--- src/rtl/mult_seq_kh.sv ---
// Sequential radix-2 shift-add multiplier, one multiplier bit per cycle.
// Signed mode multiplies magnitudes and applies the sign once at the end.
module mult_seq_kh #(
  parameter int WIDTH = 8
) (
  input  logic               clk,
  input  logic               reset,
  input  logic               in_valid,
  output logic               in_ready,
  input  logic [WIDTH-1:0]   a,
  input  logic [WIDTH-1:0]   b,
  input  logic               signed_mode,
  output logic               out_valid,
  input  logic               out_ready,
  output logic [2*WIDTH-1:0] result,
  output logic               busy
);

  localparam int CNT_W = $clog2(WIDTH + 1);
  localparam logic [CNT_W-1:0] LAST = CNT_W'(WIDTH - 1);

  typedef enum logic [1:0] {IDLE, CALC, DONE} state_t;

  state_t               state;
  logic [2*WIDTH-1:0]   acc;
  logic [2*WIDTH-1:0]   mcand;
  logic [WIDTH-1:0]     mplier;
  logic [CNT_W-1:0]     cnt;
  logic                 neg;
  logic [2*WIDTH-1:0]   acc_next;

  // The most negative operand maps to 2^(WIDTH-1), which fits as unsigned.
  function automatic logic [WIDTH-1:0] mag(input logic [WIDTH-1:0] x, input logic sm);
    logic signed [WIDTH-1:0] sx;
    sx = signed'(x);
    return (sm && sx < 0) ? unsigned'(-sx) : x;
  endfunction

  function automatic logic [2*WIDTH-1:0] cond_neg(input logic [2*WIDTH-1:0] p, input logic n);
    logic signed [2*WIDTH-1:0] sp;
    sp = signed'(p);
    return n ? unsigned'(-sp) : p;
  endfunction

  always_comb begin
    acc_next = acc + (mplier[0] ? mcand : '0);
  end

  always_ff @(posedge clk) begin
    if (reset) begin
      state     <= IDLE;
      in_ready  <= 1'b1;
      out_valid <= 1'b0;
      busy      <= 1'b0;
      result    <= '0;
      acc       <= '0;
      mcand     <= '0;
      mplier    <= '0;
      cnt       <= '0;
      neg       <= 1'b0;
    end else begin
      case (state)
        IDLE: begin
          if (in_valid) begin
            mcand    <= {{WIDTH{1'b0}}, mag(a, signed_mode)};
            mplier   <= mag(b, signed_mode);
            neg      <= signed_mode & (a[WIDTH-1] ^ b[WIDTH-1]);
            acc      <= '0;
            cnt      <= '0;
            state    <= CALC;
            in_ready <= 1'b0;
            busy     <= 1'b1;
          end
        end
        CALC: begin
          acc    <= acc_next;
          mcand  <= mcand << 1;
          mplier <= mplier >> 1;
          cnt    <= cnt + 1'b1;
          // Final bit folds into the result directly so DONE starts on this edge.
          if (cnt == LAST) begin
            result    <= cond_neg(acc_next, neg);
            state     <= DONE;
            out_valid <= 1'b1;
          end
        end
        DONE: begin
          if (out_ready) begin
            state     <= IDLE;
            out_valid <= 1'b0;
            in_ready  <= 1'b1;
            busy      <= 1'b0;
          end
        end
        default: begin
          state     <= IDLE;
          out_valid <= 1'b0;
          in_ready  <= 1'b1;
          busy      <= 1'b0;
        end
      endcase
    end
  end

endmodule
--- config.mk ---
export PLATFORM = ihp-sg13g2
export DESIGN_NAME = mult_seq_kh
export DESIGN_NICKNAME = d
export VERILOG_FILES = /design/src/rtl/mult_seq_kh.sv
export SDC_FILE = /design/constraint.sdc
export NUM_CORES = 1
export LEC_CHECK = 0
export BUFFER_PORTS_ARGS = -buffer_cell sg13g2_buf_2
export CAP_MARGIN = 20
export CELL_PAD_IN_SITES_DETAIL_PLACEMENT = 1
export CELL_PAD_IN_SITES_GLOBAL_PLACEMENT = 2
export CORE_MARGIN = 18
export CORE_UTILIZATION = 35
export DETAILED_ROUTE_END_ITERATION = 8
export PLACE_DENSITY = 0.86
export SLEW_MARGIN = 20
export SYNTH_ARGS = -nofsm -noshare
export SYNTH_HDL_FRONTEND = slang
export SYNTH_SLANG_ARGS = --single-unit
--- constraint.sdc ---
create_clock -name clk -period 1.9 [get_ports clk]
set_input_delay 0.095 -clock clk [delete_from_list [all_inputs] [get_ports clk]]
set_output_delay 0.095 -clock clk [all_outputs]
set_load 0.005 [all_outputs]
--- ihp-sg13g2_excerpts/config.mk ---
# From ihp-sg13g2/config.mk (excerpt)
# The design's config.mk overrides what is set with ?=.
export DONT_USE_CELLS += \
sg13g2_lgcp_1 \
sg13g2_sighold \
sg13g2_slgcp_1 \
sg13g2_dfrbp_2
export IO_PLACER_V ?= Metal2
export IO_PLACER_H ?= Metal3
export CORE_MARGIN ?= 17.5
export PLACE_DENSITY ?= 0.65
export MIN_ROUTING_LAYER    ?= Metal2
export MAX_ROUTING_LAYER    ?= Metal5
--- ihp-sg13g2_excerpts/tech.lef ---
# From ihp-sg13g2/lef/sg13g2_tech.lef (excerpt)
LAYER Metal2
  TYPE ROUTING ;
  DIRECTION VERTICAL ;
  PITCH 0.48 ;
  WIDTH 0.20 ;
END Metal2
LAYER Metal3
  TYPE ROUTING ;
  DIRECTION HORIZONTAL ;
  PITCH 0.42 ;
  WIDTH 0.20 ;
END Metal3
LAYER Metal4
  TYPE ROUTING ;
  DIRECTION VERTICAL ;
  PITCH 0.48 ;
  WIDTH 0.20 ;
END Metal4
LAYER Metal5
  TYPE ROUTING ;
  DIRECTION HORIZONTAL ;
  PITCH 0.42 ;
  WIDTH 0.20 ;
END Metal5
# From ihp-sg13g2/lef/sg13g2_stdcell.lef (excerpt)
SITE CoreSite
  CLASS CORE ;
  SIZE 0.48 BY 3.78 ;
END CoreSite
--- ihp-sg13g2_excerpts/setRC.tcl ---
# From ihp-sg13g2/setRC.tcl (excerpt)
# Resistance in kohm and capacitance in pF, per um of wire. Final timing uses extracted values instead.
set_layer_rc -layer Metal2 -resistance 2.53519E-03 -capacitance 1.69121E-04
set_layer_rc -layer Metal3 -resistance 1.54329E-03 -capacitance 1.82832E-04
set_layer_rc -layer Metal4 -resistance 6.31424E-04 -capacitance 1.66454E-04
set_layer_rc -layer Metal5 -resistance 6.84051E-04 -capacitance 8.57431E-05
set_wire_rc -signal -resistance 2.07259E-03 -capacitance 1.73072E-04
set_wire_rc -clock -resistance 2.48603E-03 -capacitance 1.44812E-04
--- ihp-sg13g2_excerpts/cells.lib ---
/* Parts of the Liberty data used for synthesis and timing (excerpt, values as in the source).
   Cells: for some kinds of gate, the type with the most total area after synthesis (run 1). It also
   covers part of the worst setup path after synthesis (run 1). Delay tables are given for some arcs
   of that path, cut to the rows and columns near its slews and loads. Where several tables fit an
   arc's edges, the slowest sets its delay; tables that set no delay on this path are left out.
   Everything else is left out. */
/* ihp-sg13g2/lib/sg13g2_stdcell_typ_1p20V_25C.lib */
library (sg13g2_stdcell_typ_1p20V_25C) {
  delay_model : table_lookup;
  capacitive_load_unit (1,pf);
  leakage_power_unit : "1pW";
  time_unit : "1ns";
  voltage_unit : "1V";
  nom_temperature : 25;
  nom_voltage : 1.2;
  operating_conditions (sg13g2_stdcell_typ_1p20V_25C) {
    process : 1;
    temperature : 25;
    voltage : 1.2;
  }
  lu_table_template (TIMING_DELAY_7x7ds1) {
    variable_1 : input_net_transition;
    variable_2 : total_output_net_capacitance;
  }
  cell (sg13g2_a21o_1) {
    area : 12.7008;
    pin (X) {
      direction : "output";
      function : "((A1*A2)+B1)";
      timing () {
        related_pin : "A1";
        timing_sense : positive_unate;
        timing_type : combinational;
        when : "!B1";
        cell_fall (TIMING_DELAY_7x7ds1) {
          index_1 ("0.0186, 0.0966, 0.174");
          index_2 ("0.001, 0.0234");
          values ( \
            "0.0920313, 0.15567", \
            "0.121914, 0.18623", \
            "0.142003, 0.208081" \
          );
        }
      }
      timing () {
        related_pin : "A2";
        timing_sense : positive_unate;
        timing_type : combinational;
        when : "!B1";
        cell_fall (TIMING_DELAY_7x7ds1) {
          index_1 ("0.0186, 0.0966");
          index_2 ("0.001, 0.0234, 0.039");
          values ( \
            "0.100553, 0.165033, 0.201213", \
            "0.131804, 0.196942, 0.23306" \
          );
        }
      }
    }
    pin (A1) {
      direction : "input";
      capacitance : 0.00271758;
      rise_capacitance : 0.00270998;
      fall_capacitance : 0.00272519;
    }
    pin (A2) {
      direction : "input";
      capacitance : 0.00280734;
      rise_capacitance : 0.00285139;
      fall_capacitance : 0.00276328;
    }
    pin (B1) {
      direction : "input";
      capacitance : 0.00263163;
      rise_capacitance : 0.00269596;
      fall_capacitance : 0.00256731;
    }
  }
  cell (sg13g2_a22oi_1) {
    area : 10.8486;
    cell_leakage_power : 138.865;
    pin (Y) {
      direction : "output";
      function : "!((A1*A2)+(B1*B2))";
    }
    pin (A1) {
      direction : "input";
      capacitance : 0.00310361;
      rise_capacitance : 0.00308057;
      fall_capacitance : 0.00312665;
    }
    pin (A2) {
      direction : "input";
      capacitance : 0.00309569;
      rise_capacitance : 0.00314706;
      fall_capacitance : 0.00304433;
    }
    pin (B1) {
      direction : "input";
      capacitance : 0.00303787;
      rise_capacitance : 0.00317505;
      fall_capacitance : 0.0029007;
    }
    pin (B2) {
      direction : "input";
      capacitance : 0.00301539;
      rise_capacitance : 0.00307879;
      fall_capacitance : 0.002952;
    }
  }
  cell (sg13g2_and4_1) {
    area : 14.5152;
    pin (X) {
      direction : "output";
      function : "(A*B*C*D)";
      timing () {
        related_pin : "A";
        timing_sense : positive_unate;
        timing_type : combinational;
        cell_fall (TIMING_DELAY_7x7ds1) {
          index_1 ("0.0186, 0.0966");
          index_2 ("0.001, 0.0234");
          values ( \
            "0.0635453, 0.120534", \
            "0.0992837, 0.157571" \
          );
        }
      }
    }
    pin (A) {
      direction : "input";
      capacitance : 0.00236977;
      rise_capacitance : 0.0023564;
      fall_capacitance : 0.00238314;
    }
    pin (B) {
      direction : "input";
      capacitance : 0.00249579;
      rise_capacitance : 0.00253026;
      fall_capacitance : 0.00246131;
    }
    pin (C) {
      direction : "input";
      capacitance : 0.00249119;
      rise_capacitance : 0.00253497;
      fall_capacitance : 0.00244741;
    }
    pin (D) {
      direction : "input";
      capacitance : 0.00249915;
      rise_capacitance : 0.00255237;
      fall_capacitance : 0.00244592;
    }
  }
  cell (sg13g2_buf_4) {
    area : 14.5152;
    pin (X) {
      direction : "output";
      function : "A";
      timing () {
        related_pin : "A";
        timing_sense : positive_unate;
        timing_type : combinational;
        cell_fall (TIMING_DELAY_7x7ds1) {
          index_1 ("0.0186, 0.0966, 0.174");
          index_2 ("0.001, 0.0936");
          values ( \
            "0.0624446, 0.126646", \
            "0.0998451, 0.165055", \
            "0.124525, 0.191821" \
          );
        }
      }
    }
    pin (A) {
      direction : "input";
      capacitance : 0.00370215;
      rise_capacitance : 0.0038592;
      fall_capacitance : 0.00354511;
    }
  }
  cell (sg13g2_dfrbpq_1) {
    area : 48.9888;
    cell_leakage_power : 510.516;
    pin (Q) {
      direction : "output";
      function : "IQ";
      timing () {
        related_pin : "CLK";
        timing_sense : non_unate;
        timing_type : rising_edge;
        cell_rise (TIMING_DELAY_7x7ds1) {
          index_1 ("0.0186, 0.0966, 0.174");
          index_2 ("0.001, 0.0234");
          values ( \
            "0.156312, 0.221556", \
            "0.193883, 0.259702", \
            "0.219552, 0.28525" \
          );
        }
      }
    }
    pin (CLK) {
      direction : "input";
      capacitance : 0.00276968;
      rise_capacitance : 0.00296935;
      fall_capacitance : 0.00253673;
    }
    pin (D) {
      direction : "input";
      capacitance : 0.00141962;
      rise_capacitance : 0.00140953;
      fall_capacitance : 0.00142972;
    }
    pin (RESET_B) {
      direction : "input";
      capacitance : 0.00508666;
      rise_capacitance : 0.00509659;
      fall_capacitance : 0.00507838;
    }
    ff (IQ,IQN) {
      clear : "RESET_B'";
      clocked_on : "CLK";
      next_state : "D";
    }
  }
  cell (sg13g2_nand2_1) {
    area : 7.2576;
    cell_leakage_power : 81.2456;
    pin (Y) {
      direction : "output";
      function : "!(A*B)";
    }
    pin (A) {
      direction : "input";
      capacitance : 0.00288593;
      rise_capacitance : 0.00292764;
      fall_capacitance : 0.00284422;
    }
    pin (B) {
      direction : "input";
      capacitance : 0.00297812;
      rise_capacitance : 0.00309603;
      fall_capacitance : 0.0028602;
    }
  }
  cell (sg13g2_nand4_1) {
    area : 10.8864;
    pin (Y) {
      direction : "output";
      function : "!(A*B*C*D)";
      timing () {
        related_pin : "B";
        timing_sense : negative_unate;
        timing_type : combinational;
        cell_fall (TIMING_DELAY_7x7ds1) {
          index_1 ("0.0186, 0.0966");
          index_2 ("0.001, 0.0234, 0.039");
          values ( \
            "0.0712232, 0.249198, 0.371532", \
            "0.0971045, 0.281225, 0.404159" \
          );
        }
      }
    }
    pin (A) {
      direction : "input";
      capacitance : 0.00287103;
      rise_capacitance : 0.00290247;
      fall_capacitance : 0.00283958;
    }
    pin (B) {
      direction : "input";
      capacitance : 0.00301034;
      rise_capacitance : 0.00310698;
      fall_capacitance : 0.00291369;
    }
    pin (C) {
      direction : "input";
      capacitance : 0.00302907;
      rise_capacitance : 0.00313842;
      fall_capacitance : 0.00291972;
    }
    pin (D) {
      direction : "input";
      capacitance : 0.00299934;
      rise_capacitance : 0.00312127;
      fall_capacitance : 0.00287742;
    }
  }
  cell (sg13g2_nor2_1) {
    area : 7.2576;
    cell_leakage_power : 82.9235;
    pin (Y) {
      direction : "output";
      function : "!(A+B)";
    }
    pin (A) {
      direction : "input";
      capacitance : 0.00304068;
      rise_capacitance : 0.00301218;
      fall_capacitance : 0.00306918;
    }
    pin (B) {
      direction : "input";
      capacitance : 0.00291906;
      rise_capacitance : 0.00299277;
      fall_capacitance : 0.00284534;
    }
  }
  cell (sg13g2_or4_1) {
    area : 14.5152;
    pin (X) {
      direction : "output";
      function : "(A+B+C+D)";
      timing () {
        related_pin : "C";
        timing_sense : positive_unate;
        timing_type : combinational;
        cell_rise (TIMING_DELAY_7x7ds1) {
          index_1 ("0.0966, 0.174, 0.3294");
          index_2 ("0.001, 0.0234");
          values ( \
            "0.102769, 0.170499", \
            "0.128953, 0.197958", \
            "0.166645, 0.238558" \
          );
        }
      }
    }
    pin (A) {
      direction : "input";
      capacitance : 0.00258785;
      rise_capacitance : 0.00260102;
      fall_capacitance : 0.00257468;
    }
    pin (B) {
      direction : "input";
      capacitance : 0.00249715;
      rise_capacitance : 0.00253225;
      fall_capacitance : 0.00246206;
    }
    pin (C) {
      direction : "input";
      capacitance : 0.00246439;
      rise_capacitance : 0.00251537;
      fall_capacitance : 0.00241342;
    }
    pin (D) {
      direction : "input";
      capacitance : 0.00238229;
      rise_capacitance : 0.00248657;
      fall_capacitance : 0.00227801;
    }
  }
}
# The excerpt's cells in the synthesized netlist (run 1)
synth_cells_by_type:
  columns: ["lib_cell", "n", "area_um2"]
  rows:
  - ["dfrbpq_1", 66, 3233.3]
  - ["nor2_1", 90, 653.2]
  - ["nand2_1", 89, 645.9]
  - ["a22oi_1", 47, 509.9]
  - ["a21o_1", 14, 177.8]
  - ["nand4_1", 10, 108.9]
  - ["or4_1", 6, 87.1]
  - ["buf_4", 5, 72.6]
  - ["and4_1", 2, 29.0]
  - ["types not in the excerpt (24)", 391, 3964.5]
  - ["total", 720, 9482.1]

# Cell delays on the worst setup path before layout (run 1)
# No wires, ideal clock.
synth_launch:
  kind: "register to register"
  launch_clock_arrival_ns: 0.0000
synth_arcs:
  columns: ["lib_cell", "arc", "edge_in_out", "input_transition_ns", "fanout", "load_pF", "cell_delay_ns"]
  rows:
  - ["dfrbpq_1", "CLK->Q", "rise->rise", 0.0000, 1, 0.0087, 0.1698]
  - ["buf_8", "A->X", "rise->rise", 0.0467, 10, 0.0368, 0.0836]
  - ["a22oi_1", "B1->Y", "rise->fall", 0.0328, 1, 0.0036, 0.0548]
  - ["buf_4", "A->X", "fall->fall", 0.0609, 7, 0.0188, 0.0952]
  - ["or3_1", "C->X", "fall->fall", 0.0307, 3, 0.0081, 0.1407]
  - ["and4_1", "A->X", "fall->fall", 0.0495, 1, 0.0036, 0.0842]
  - ["buf_4", "A->X", "fall->fall", 0.0264, 7, 0.0217, 0.0805]
  - ["or4_1", "B->X", "fall->fall", 0.0317, 1, 0.0036, 0.1956]
  - ["buf_4", "A->X", "fall->fall", 0.0439, 8, 0.0248, 0.0912]
  - ["a21o_1", "A1->X", "fall->fall", 0.0345, 1, 0.0036, 0.1054]
  - ["buf_4", "A->X", "fall->fall", 0.0297, 6, 0.0228, 0.0830]
  - ["a221oi_1", "B2->Y", "fall->rise", 0.0326, 1, 0.0030, 0.1299]
  - ["a21oi_1", "B1->Y", "rise->fall", 0.1072, 2, 0.0056, 0.0621]
  - ["a21o_1", "A2->X", "fall->fall", 0.0641, 1, 0.0030, 0.1244]
  - ["a221oi_1", "B2->Y", "fall->rise", 0.0278, 4, 0.0114, 0.2039]
  - ["or4_1", "C->X", "rise->rise", 0.2104, 1, 0.0031, 0.1443]
  - ["nand4_1", "B->Y", "rise->fall", 0.0311, 1, 0.0014, 0.0788]
synth_capture:
  arrival_time_ns: 1.9274
  required_time_ns: 1.7682
  slack_ns: -0.1592

==> impl_metrics.env, run 1 <==
export IMPL_status="finished with violations"
export IMPL_violations="fanout limit, setup timing"
export IMPL_cp_max_fo=4
export IMPL_tap_cells=0
export IMPL_drt_iter0_markers=458
export IMPL_synth_cells=720
export IMPL_synth_top_area_cell="dfrbpq_1"
export IMPL_hold_start="out_ready"
export IMPL_metal4_length_mm=1.573
export IMPL_synth_top_cell_area_share_pct=34.10
export IMPL_dr_wl_metal3_mm=11.19
export IMPL_htree_levels=4
export IMPL_antenna_found_initial=0
export IMPL_cts_buffers=17
export IMPL_grt_setup_unrepaired="true"
export IMPL_nets=1012
export IMPL_drv_slew=0
export IMPL_crit_path_end_kind="flop"
export IMPL_finalCoreUtilization_pct=46.36
export IMPL_worst_setup_path_start_kind="flop"
export IMPL_power_leakage_uw=0.8424
export IMPL_min_delay_path_depth=4
export IMPL_insertion_delay_ps=300
export IMPL_hold_viol=0
export IMPL_final_setup_viol_count=14
export IMPL_vias=6164
export IMPL_firstDrtPassIters=4
export IMPL_grt_max_degree=17
export IMPL_final_layout_size_suffix_gt1_share_pct=12.96
export IMPL_coreArea_mm2=0.02668
export IMPL_vias_per_cell=6.146
export IMPL_rows=43
export IMPL_fill_cells=2027
export IMPL_finalSetupTns_ps=-2535
export IMPL_mostFrequentLayoutCells="buf_1 (183), nor2_1 (89), nand2_1 (82), tiehi (66), buf_2 (64)"
export IMPL_power_density_mw_per_mm2=335.5
export IMPL_synth_avg_cell_area_um2=13.17
export IMPL_gr_total_overflow=0
export IMPL_clockBufferDepth=2
export IMPL_reg2reg_depth=14
export IMPL_drc=0
export IMPL_clkSlewWorstSetupHoldPaths_ps=30
export IMPL_ys_top_cells_by_area="dfrbpq_1 (34%), nor2_1 (6.9%), nand2_1 (6.8%)"
export IMPL_rrSetupSlack_ps=-300
export IMPL_wl_per_cell_um=27.31
export IMPL_clock_root_buffer="buf_8"
export IMPL_yosys_warnings=1
export IMPL_drv_fanout=1
export IMPL_port_buffers=39
export IMPL_hold_path_end="state[1]"
export IMPL_fin_cells=1003
export IMPL_clkSinkCount=66
export IMPL_dpl_cell_area_mm2=0.01108
export IMPL_irDropWorstVdd_mv=8.836
export IMPL_grt_pass1_vias=6175
export IMPL_r2r_start="acc[0]"
export IMPL_place_congestion=0.5700
export IMPL_maxSlewHeadroom_pct=79.88
export IMPL_synth_cell_types=33
export IMPL_ios=40
export IMPL_cp_required_ps=2070
export IMPL_syn2layout_area_growth_pct=30.42
export IMPL_seq_area_frac_synth_pct=34.10
export IMPL_design_area_mm2=0.01237
export IMPL_fp_dieW_um=200.6
export IMPL_maxCapViolCount=0
export IMPL_finalCriticalPeriod_ps=2201
export IMPL_finClkSkew_ps=3.527
export IMPL_final_common_cell="buf_1"
export IMPL_antenna_cells=0
export IMPL_worstPathArrival_ps=2370
export IMPL_ys_ff_latch=66
export IMPL_min_path_type="in2reg"
export IMPL_path_class="reg2reg"
export IMPL_maxClockFrequency_mhz=454.3
export IMPL_place_inst=942
export IMPL_worst_slack_ps=-301.0
export IMPL_wl_metal2_mm=14.63
export IMPL_ant_nets=0
export IMPL_grt_first_pass_wirelength_mm=41.24
export IMPL_die_y_um=200.6
export IMPL_r2r_end="result[14]"
export IMPL_syn_cell_area_mm2=0.009484
export IMPL_start_util_pct=35.54
export IMPL_dp_slack_ps=-351.2
export IMPL_grt_use_total_pct=8.921
export IMPL_post_route_period_util_pct=115.8
export IMPL_hpwl_mm=20.87
export IMPL_worstMarginPinSlew_ps=504.4
export IMPL_die_area_mm2=0.04024
export IMPL_drt_wl_total_mm=27.39
export IMPL_tritoncts="done"
## power breakdown
part	switching, µW	total (µW)	internal, µW
registers	24.2	1950	1930
logic	221	350	128
clock network	566	1850	1280
## critical path, stage by stage (launching register included)
cell and delay [ps]:
dfrbpq_2 210, a22oi_1 150, or3_1 130, and4_2 220, buf_1 90, o21ai_1 90
buf_2 110, buf_1 90, a21o_1 130, mux2_1 140, a221oi_1 180, and4_1 220
or3_1 110, nand3_1 100, a21oi_1 90
## cell usage after synthesis
cell type  count
nor3_1        21
tiehi          1
or3_1          3
o21ai_1       51
nand2_2        1
buf_2          5
buf_1         51
inv_1         27
nor4_2         2
a21oi_1       54
dfrbpq_1      66
a21oi_2        1
a21o_1        14
buf_8          8
nand4_1       10
xor2_1        12
nor4_1        14
nand2b_1      10
nor2_2         2
or2_1         10
a22oi_1       47
and4_1         2
nand3_1       23
xnor2_1       34
or4_1          6
and3_1         8
buf_4          5
a221oi_1      16
and2_1        20
nor2_1        90
mux2_1         6
nand2_1       89
nor2b_1       11
## final cells by class
cell class / instances / area (µm²) / area share [%]
flip-flops and latches: 66 / 3257 / 26.33
clock inverters: 14 / 76.20 / 0.6161
clock buffers: 17 / 749.3 / 6.058
multi-input cells: 557 / 5558 / 44.93
tie cells: 66 / 479.0 / 3.873
inverters: 27 / 152.4 / 1.232
repair buffers: 256 / 2097 / 16.96
## through the flow
stage | total power [µW] | hold slack, ps
2_1_floorplan | 2161 | 204.3
3_3_place_gp | 2273 | 262.6
3_5_place_dp | 2288 | 264.2
4_1_cts | 4160 | 6.226
5_1_grt | 4275 | 23.21
6_report | 4150 | 26.16
## cells by family (layout without fill, tap and decap cells)
logic type,Yosys count,in the layout,share of synthesized area [%]
other,1,66,0.07654
DFF,66,66,34.10
and+or+nand+nor,322,322,29.05
AOI/OAI and AO/OA,183,183,19.90
muxes,6,6,1.148
buffers and inverters,96,314,8.687
xor gates and xnor gates,46,46,7.042
## registers in the layout (all words and copies together) (netlist names)
signal and flops:
acc 16, busy 1, cnt 4, in_ready 1, mcand 16, mplier 8
neg 1, out_valid 1, result 16, state 2
## what timing repair did
action                     4_1_cts  5_1_grt
pin swaps                       33       23
hold endpoints to repair         5        0
gates resized for setup         36       16
setup buffers                    9       22
setup endpoints to repair       14       18
hold buffers                     2        0
## how the worst max path moves through the flow
stage,depth (start not counted),to,slack (ps),start
after floorplan,16,result[15],-120,acc[1]
after global placement,13,acc[15],-200,acc[3]
after detailed placement,13,acc[15],-350,acc[4]
after CTS,14,result[14],-220,mcand[0]
after global routing,15,result[14],-440,mplier[0]
final,14,result[14],-300,acc[0]
## routing by layer
layer   part of all wire, %  GRT usage (%)  vias up
Metal2                   53          23.15     2921
Metal5               0.0073              0        -
Metal4                  5.7         0.6624        2
Metal3                   41          13.02      216
Metal1                    -              -     3025
No activity file was read; power rests on OpenSTA's default activity.
==> run 2: changes to the inputs <==
--- a/config.mk
+++ b/config.mk
@@ -10,9 +10,9 @@
 export CELL_PAD_IN_SITES_DETAIL_PLACEMENT = 1
 export CELL_PAD_IN_SITES_GLOBAL_PLACEMENT = 2
 export CORE_MARGIN = 18
-export CORE_UTILIZATION = 35
+export CORE_UTILIZATION = 39
 export DETAILED_ROUTE_END_ITERATION = 8
-export PLACE_DENSITY = 0.86
+export PLACE_DENSITY_LB_ADDON = 0.1
 export SLEW_MARGIN = 20
 export SYNTH_ARGS = -nofsm -noshare
 export SYNTH_HDL_FRONTEND = slang
==> constraint.sdc (replaced) <==
create_clock -name clk -period 2.2 [get_ports clk]
set_input_delay 0.11 -clock clk [delete_from_list [all_inputs] [get_ports clk]]
set_output_delay 0.11 -clock clk [all_outputs]
set_load 0.005 [all_outputs]
==> run 2 against run 1 <==
Against the previous run: combinational power down 22%; sequential power shrank 13%; critical path depth is the same; global-route usage decreased by 0.13 points; the flow finishes with violations (fanout limit); wire length decreased by 13%; hold slack better by 3.7 ps; via count fell by 11%; clock-buffer cell count did not move; largest power group unchanged.
==> impl_metrics.env, run 2 (synthesis gave the netlist of run 1 again) <==
export IMPL_tap_cells=0
export IMPL_drv_slew=0
export IMPL_status="finished with violations"
export IMPL_largestRegisters="acc x16, mcand x16, result x16"
export IMPL_mostFrequentLayoutCells="buf_1 (97), nor2_1 (90), nand2_1 (85), tiehi (66), buf_2 (58)"
export IMPL_power_leakage_uw=0.7428
export IMPL_power_density_mw_per_mm2=307.1
export IMPL_rrSetupSlack_ps=40
export IMPL_clock_root_buffer="buf_8"
export IMPL_gr_total_overflow=0
export IMPL_r2r_start="mplier[0]"
export IMPL_syn2layout_area_growth_pct=21.54
export IMPL_wl_per_cell_um=26.33
export IMPL_cts_buffers=17
export IMPL_finClkSkew_ps=11.09
export IMPL_reg2reg_depth=14
export IMPL_vias_per_cell=6.084
export IMPL_start_util_pct=39.35
export IMPL_drt_iter0_markers=274
export IMPL_worst_slack_ps=43.67
export IMPL_hold_start="b[7]"
export IMPL_dp_slack_ps=-94.04
export IMPL_grt_max_degree=17
export IMPL_tritoncts="done"
export IMPL_final_common_cell="buf_1"
export IMPL_grt_setup_unrepaired="true"
export IMPL_grt_use_total_pct=8.788
export IMPL_final_setup_viol_count=0
export IMPL_drc=0
export IMPL_antenna_cells=0
export IMPL_hold_path_end="mplier[7]"
export IMPL_grt_first_pass_wirelength_mm=37.13
export IMPL_cp_required_ps=2380
export IMPL_drv_fanout=1
export IMPL_maxCapViolCount=0
export IMPL_finalCoreUtilization_pct=47.82
export IMPL_min_delay_path_depth=3
export IMPL_path_class="reg2reg"
export IMPL_hpwl_mm=18.53
export IMPL_min_path_type="in2reg"
export IMPL_coreArea_mm2=0.02410
export IMPL_worstMarginPinSlew_ps=637.4
export IMPL_total_power_uw=3540
export IMPL_maxSlewHeadroom_pct=74.58
export IMPL_metal4_length_mm=1.431
export IMPL_clkSinkCount=66
export IMPL_die_y_um=191.9
export IMPL_place_congestion=0.4979
export IMPL_crit_path_end_kind="flop"
export IMPL_violations="fanout limit"
export IMPL_maxClockFrequency_mhz=463.8
export IMPL_finalSetupTns_ps=0
export IMPL_fin_hold_ws_ps=29.82
export IMPL_rows=41
export IMPL_antenna_found_initial=0
export IMPL_cp_max_fo=8
export IMPL_hold_viol=0
export IMPL_htree_levels=4
export IMPL_finalCriticalPeriod_ps=2156
export IMPL_clockBufferDepth=2
export IMPL_final_layout_size_suffix_gt1_share_pct=12.15
export IMPL_fill_cells=1800
export IMPL_ant_nets=0
export IMPL_die_area_mm2=0.03684
export IMPL_r2r_end="result[15]"
export IMPL_irDropWorstVdd_mv=7.229
export IMPL_insertion_delay_ps=300
export IMPL_grt_pass1_vias=5561
export IMPL_dr_wl_metal3_mm=9.042
export IMPL_fp_dieW_um=191.9
export IMPL_vias=5506
export IMPL_wl_metal2_mm=13.32
export IMPL_nets=914
export IMPL_worstPathArrival_ps=2340
export IMPL_port_buffers=39
export IMPL_worst_setup_path_start_kind="flop"
export IMPL_clkSlewWorstSetupHoldPaths_ps=30
export IMPL_post_route_period_util_pct=98.02
export IMPL_firstDrtPassIters=4
export IMPL_ios=40
export IMPL_drt_wl_total_mm=23.83
[run 2: cell types whose count changed in the layout (fill, tap and decap cells not counted), sizes merged]
cell         delta
buf            -96
dlygate4sd3     -2
[run 2: final cells by class]
type	count	area (µm²)	area share [%]
multi-input combinational	557	5530	47.98
sequential	66	3253	28.22
inverter	27	147.0	1.275
clock inverter	14	76.20	0.6611
clock buffer	17	749.3	6.501
tie	66	479.0	4.156
timing repair buffer	158	1292	11.21
[run 2: power breakdown]
| part | internal (µW) | switching, µW | total, µW |
|---|---|---|---|
| clock network | 1110 | 474 | 1580 |
| registers | 1660 | 22.6 | 1690 |
| logic | 96.4 | 175 | 272 |
| total | 2870 | 672 | 3540 |
[run 2: timing repair]
item                                    in CTS  in global routing
setup buffers                               10                 20
endpoints found under the hold margin        0                  0
endpoints found under the setup margin       6                  9
hold buffers                                 0                  0
pin swaps                                    8                 34
resized for setup                            8                 33
[run 2: metrics by stage]
stage,instances,instance area (µm²)
2_1_floorplan,785,9956
3_5_place_dp,845,10290
6_report,905,11530
3_3_place_gp,845,10290
5_1_grt,905,11530
4_1_cts,886,11240
[run 2: per-layer routing]
layer | vias up | GRT usage, % | share of wire (%)
Metal4 | 5 | 0.7048 | 6.0
Metal5 | - | 0 | 0.16
Metal2 | 2503 | 23.96 | 56
Metal3 | 155 | 11.93 | 38
Metal1 | 2843 | - | -
[run 2: critical path: stages (launching register included)]
cell and delay [ps]:
dfrbpq_2 230, buf_8 100, o21ai_1 80, buf_2 150
nand2_1 90, and3_1 110, a221oi_1 200, buf_1 160
o21ai_1 130, mux2_1 170, a221oi_1 110, and4_2 240
nand2_2 70, or4_1 180, nand4_1 40
[run 2: worst max-delay path by stage]
stage                          from          to  cells after the start
after floorplan              acc[1]  result[15]                     16
after global placement    mplier[0]  result[14]                     12
after detailed placement     acc[4]  result[15]                     11
after CTS                    acc[3]  result[14]                     13
after global routing      mplier[0]  result[14]                     13
final                     mplier[0]  result[15]                     14
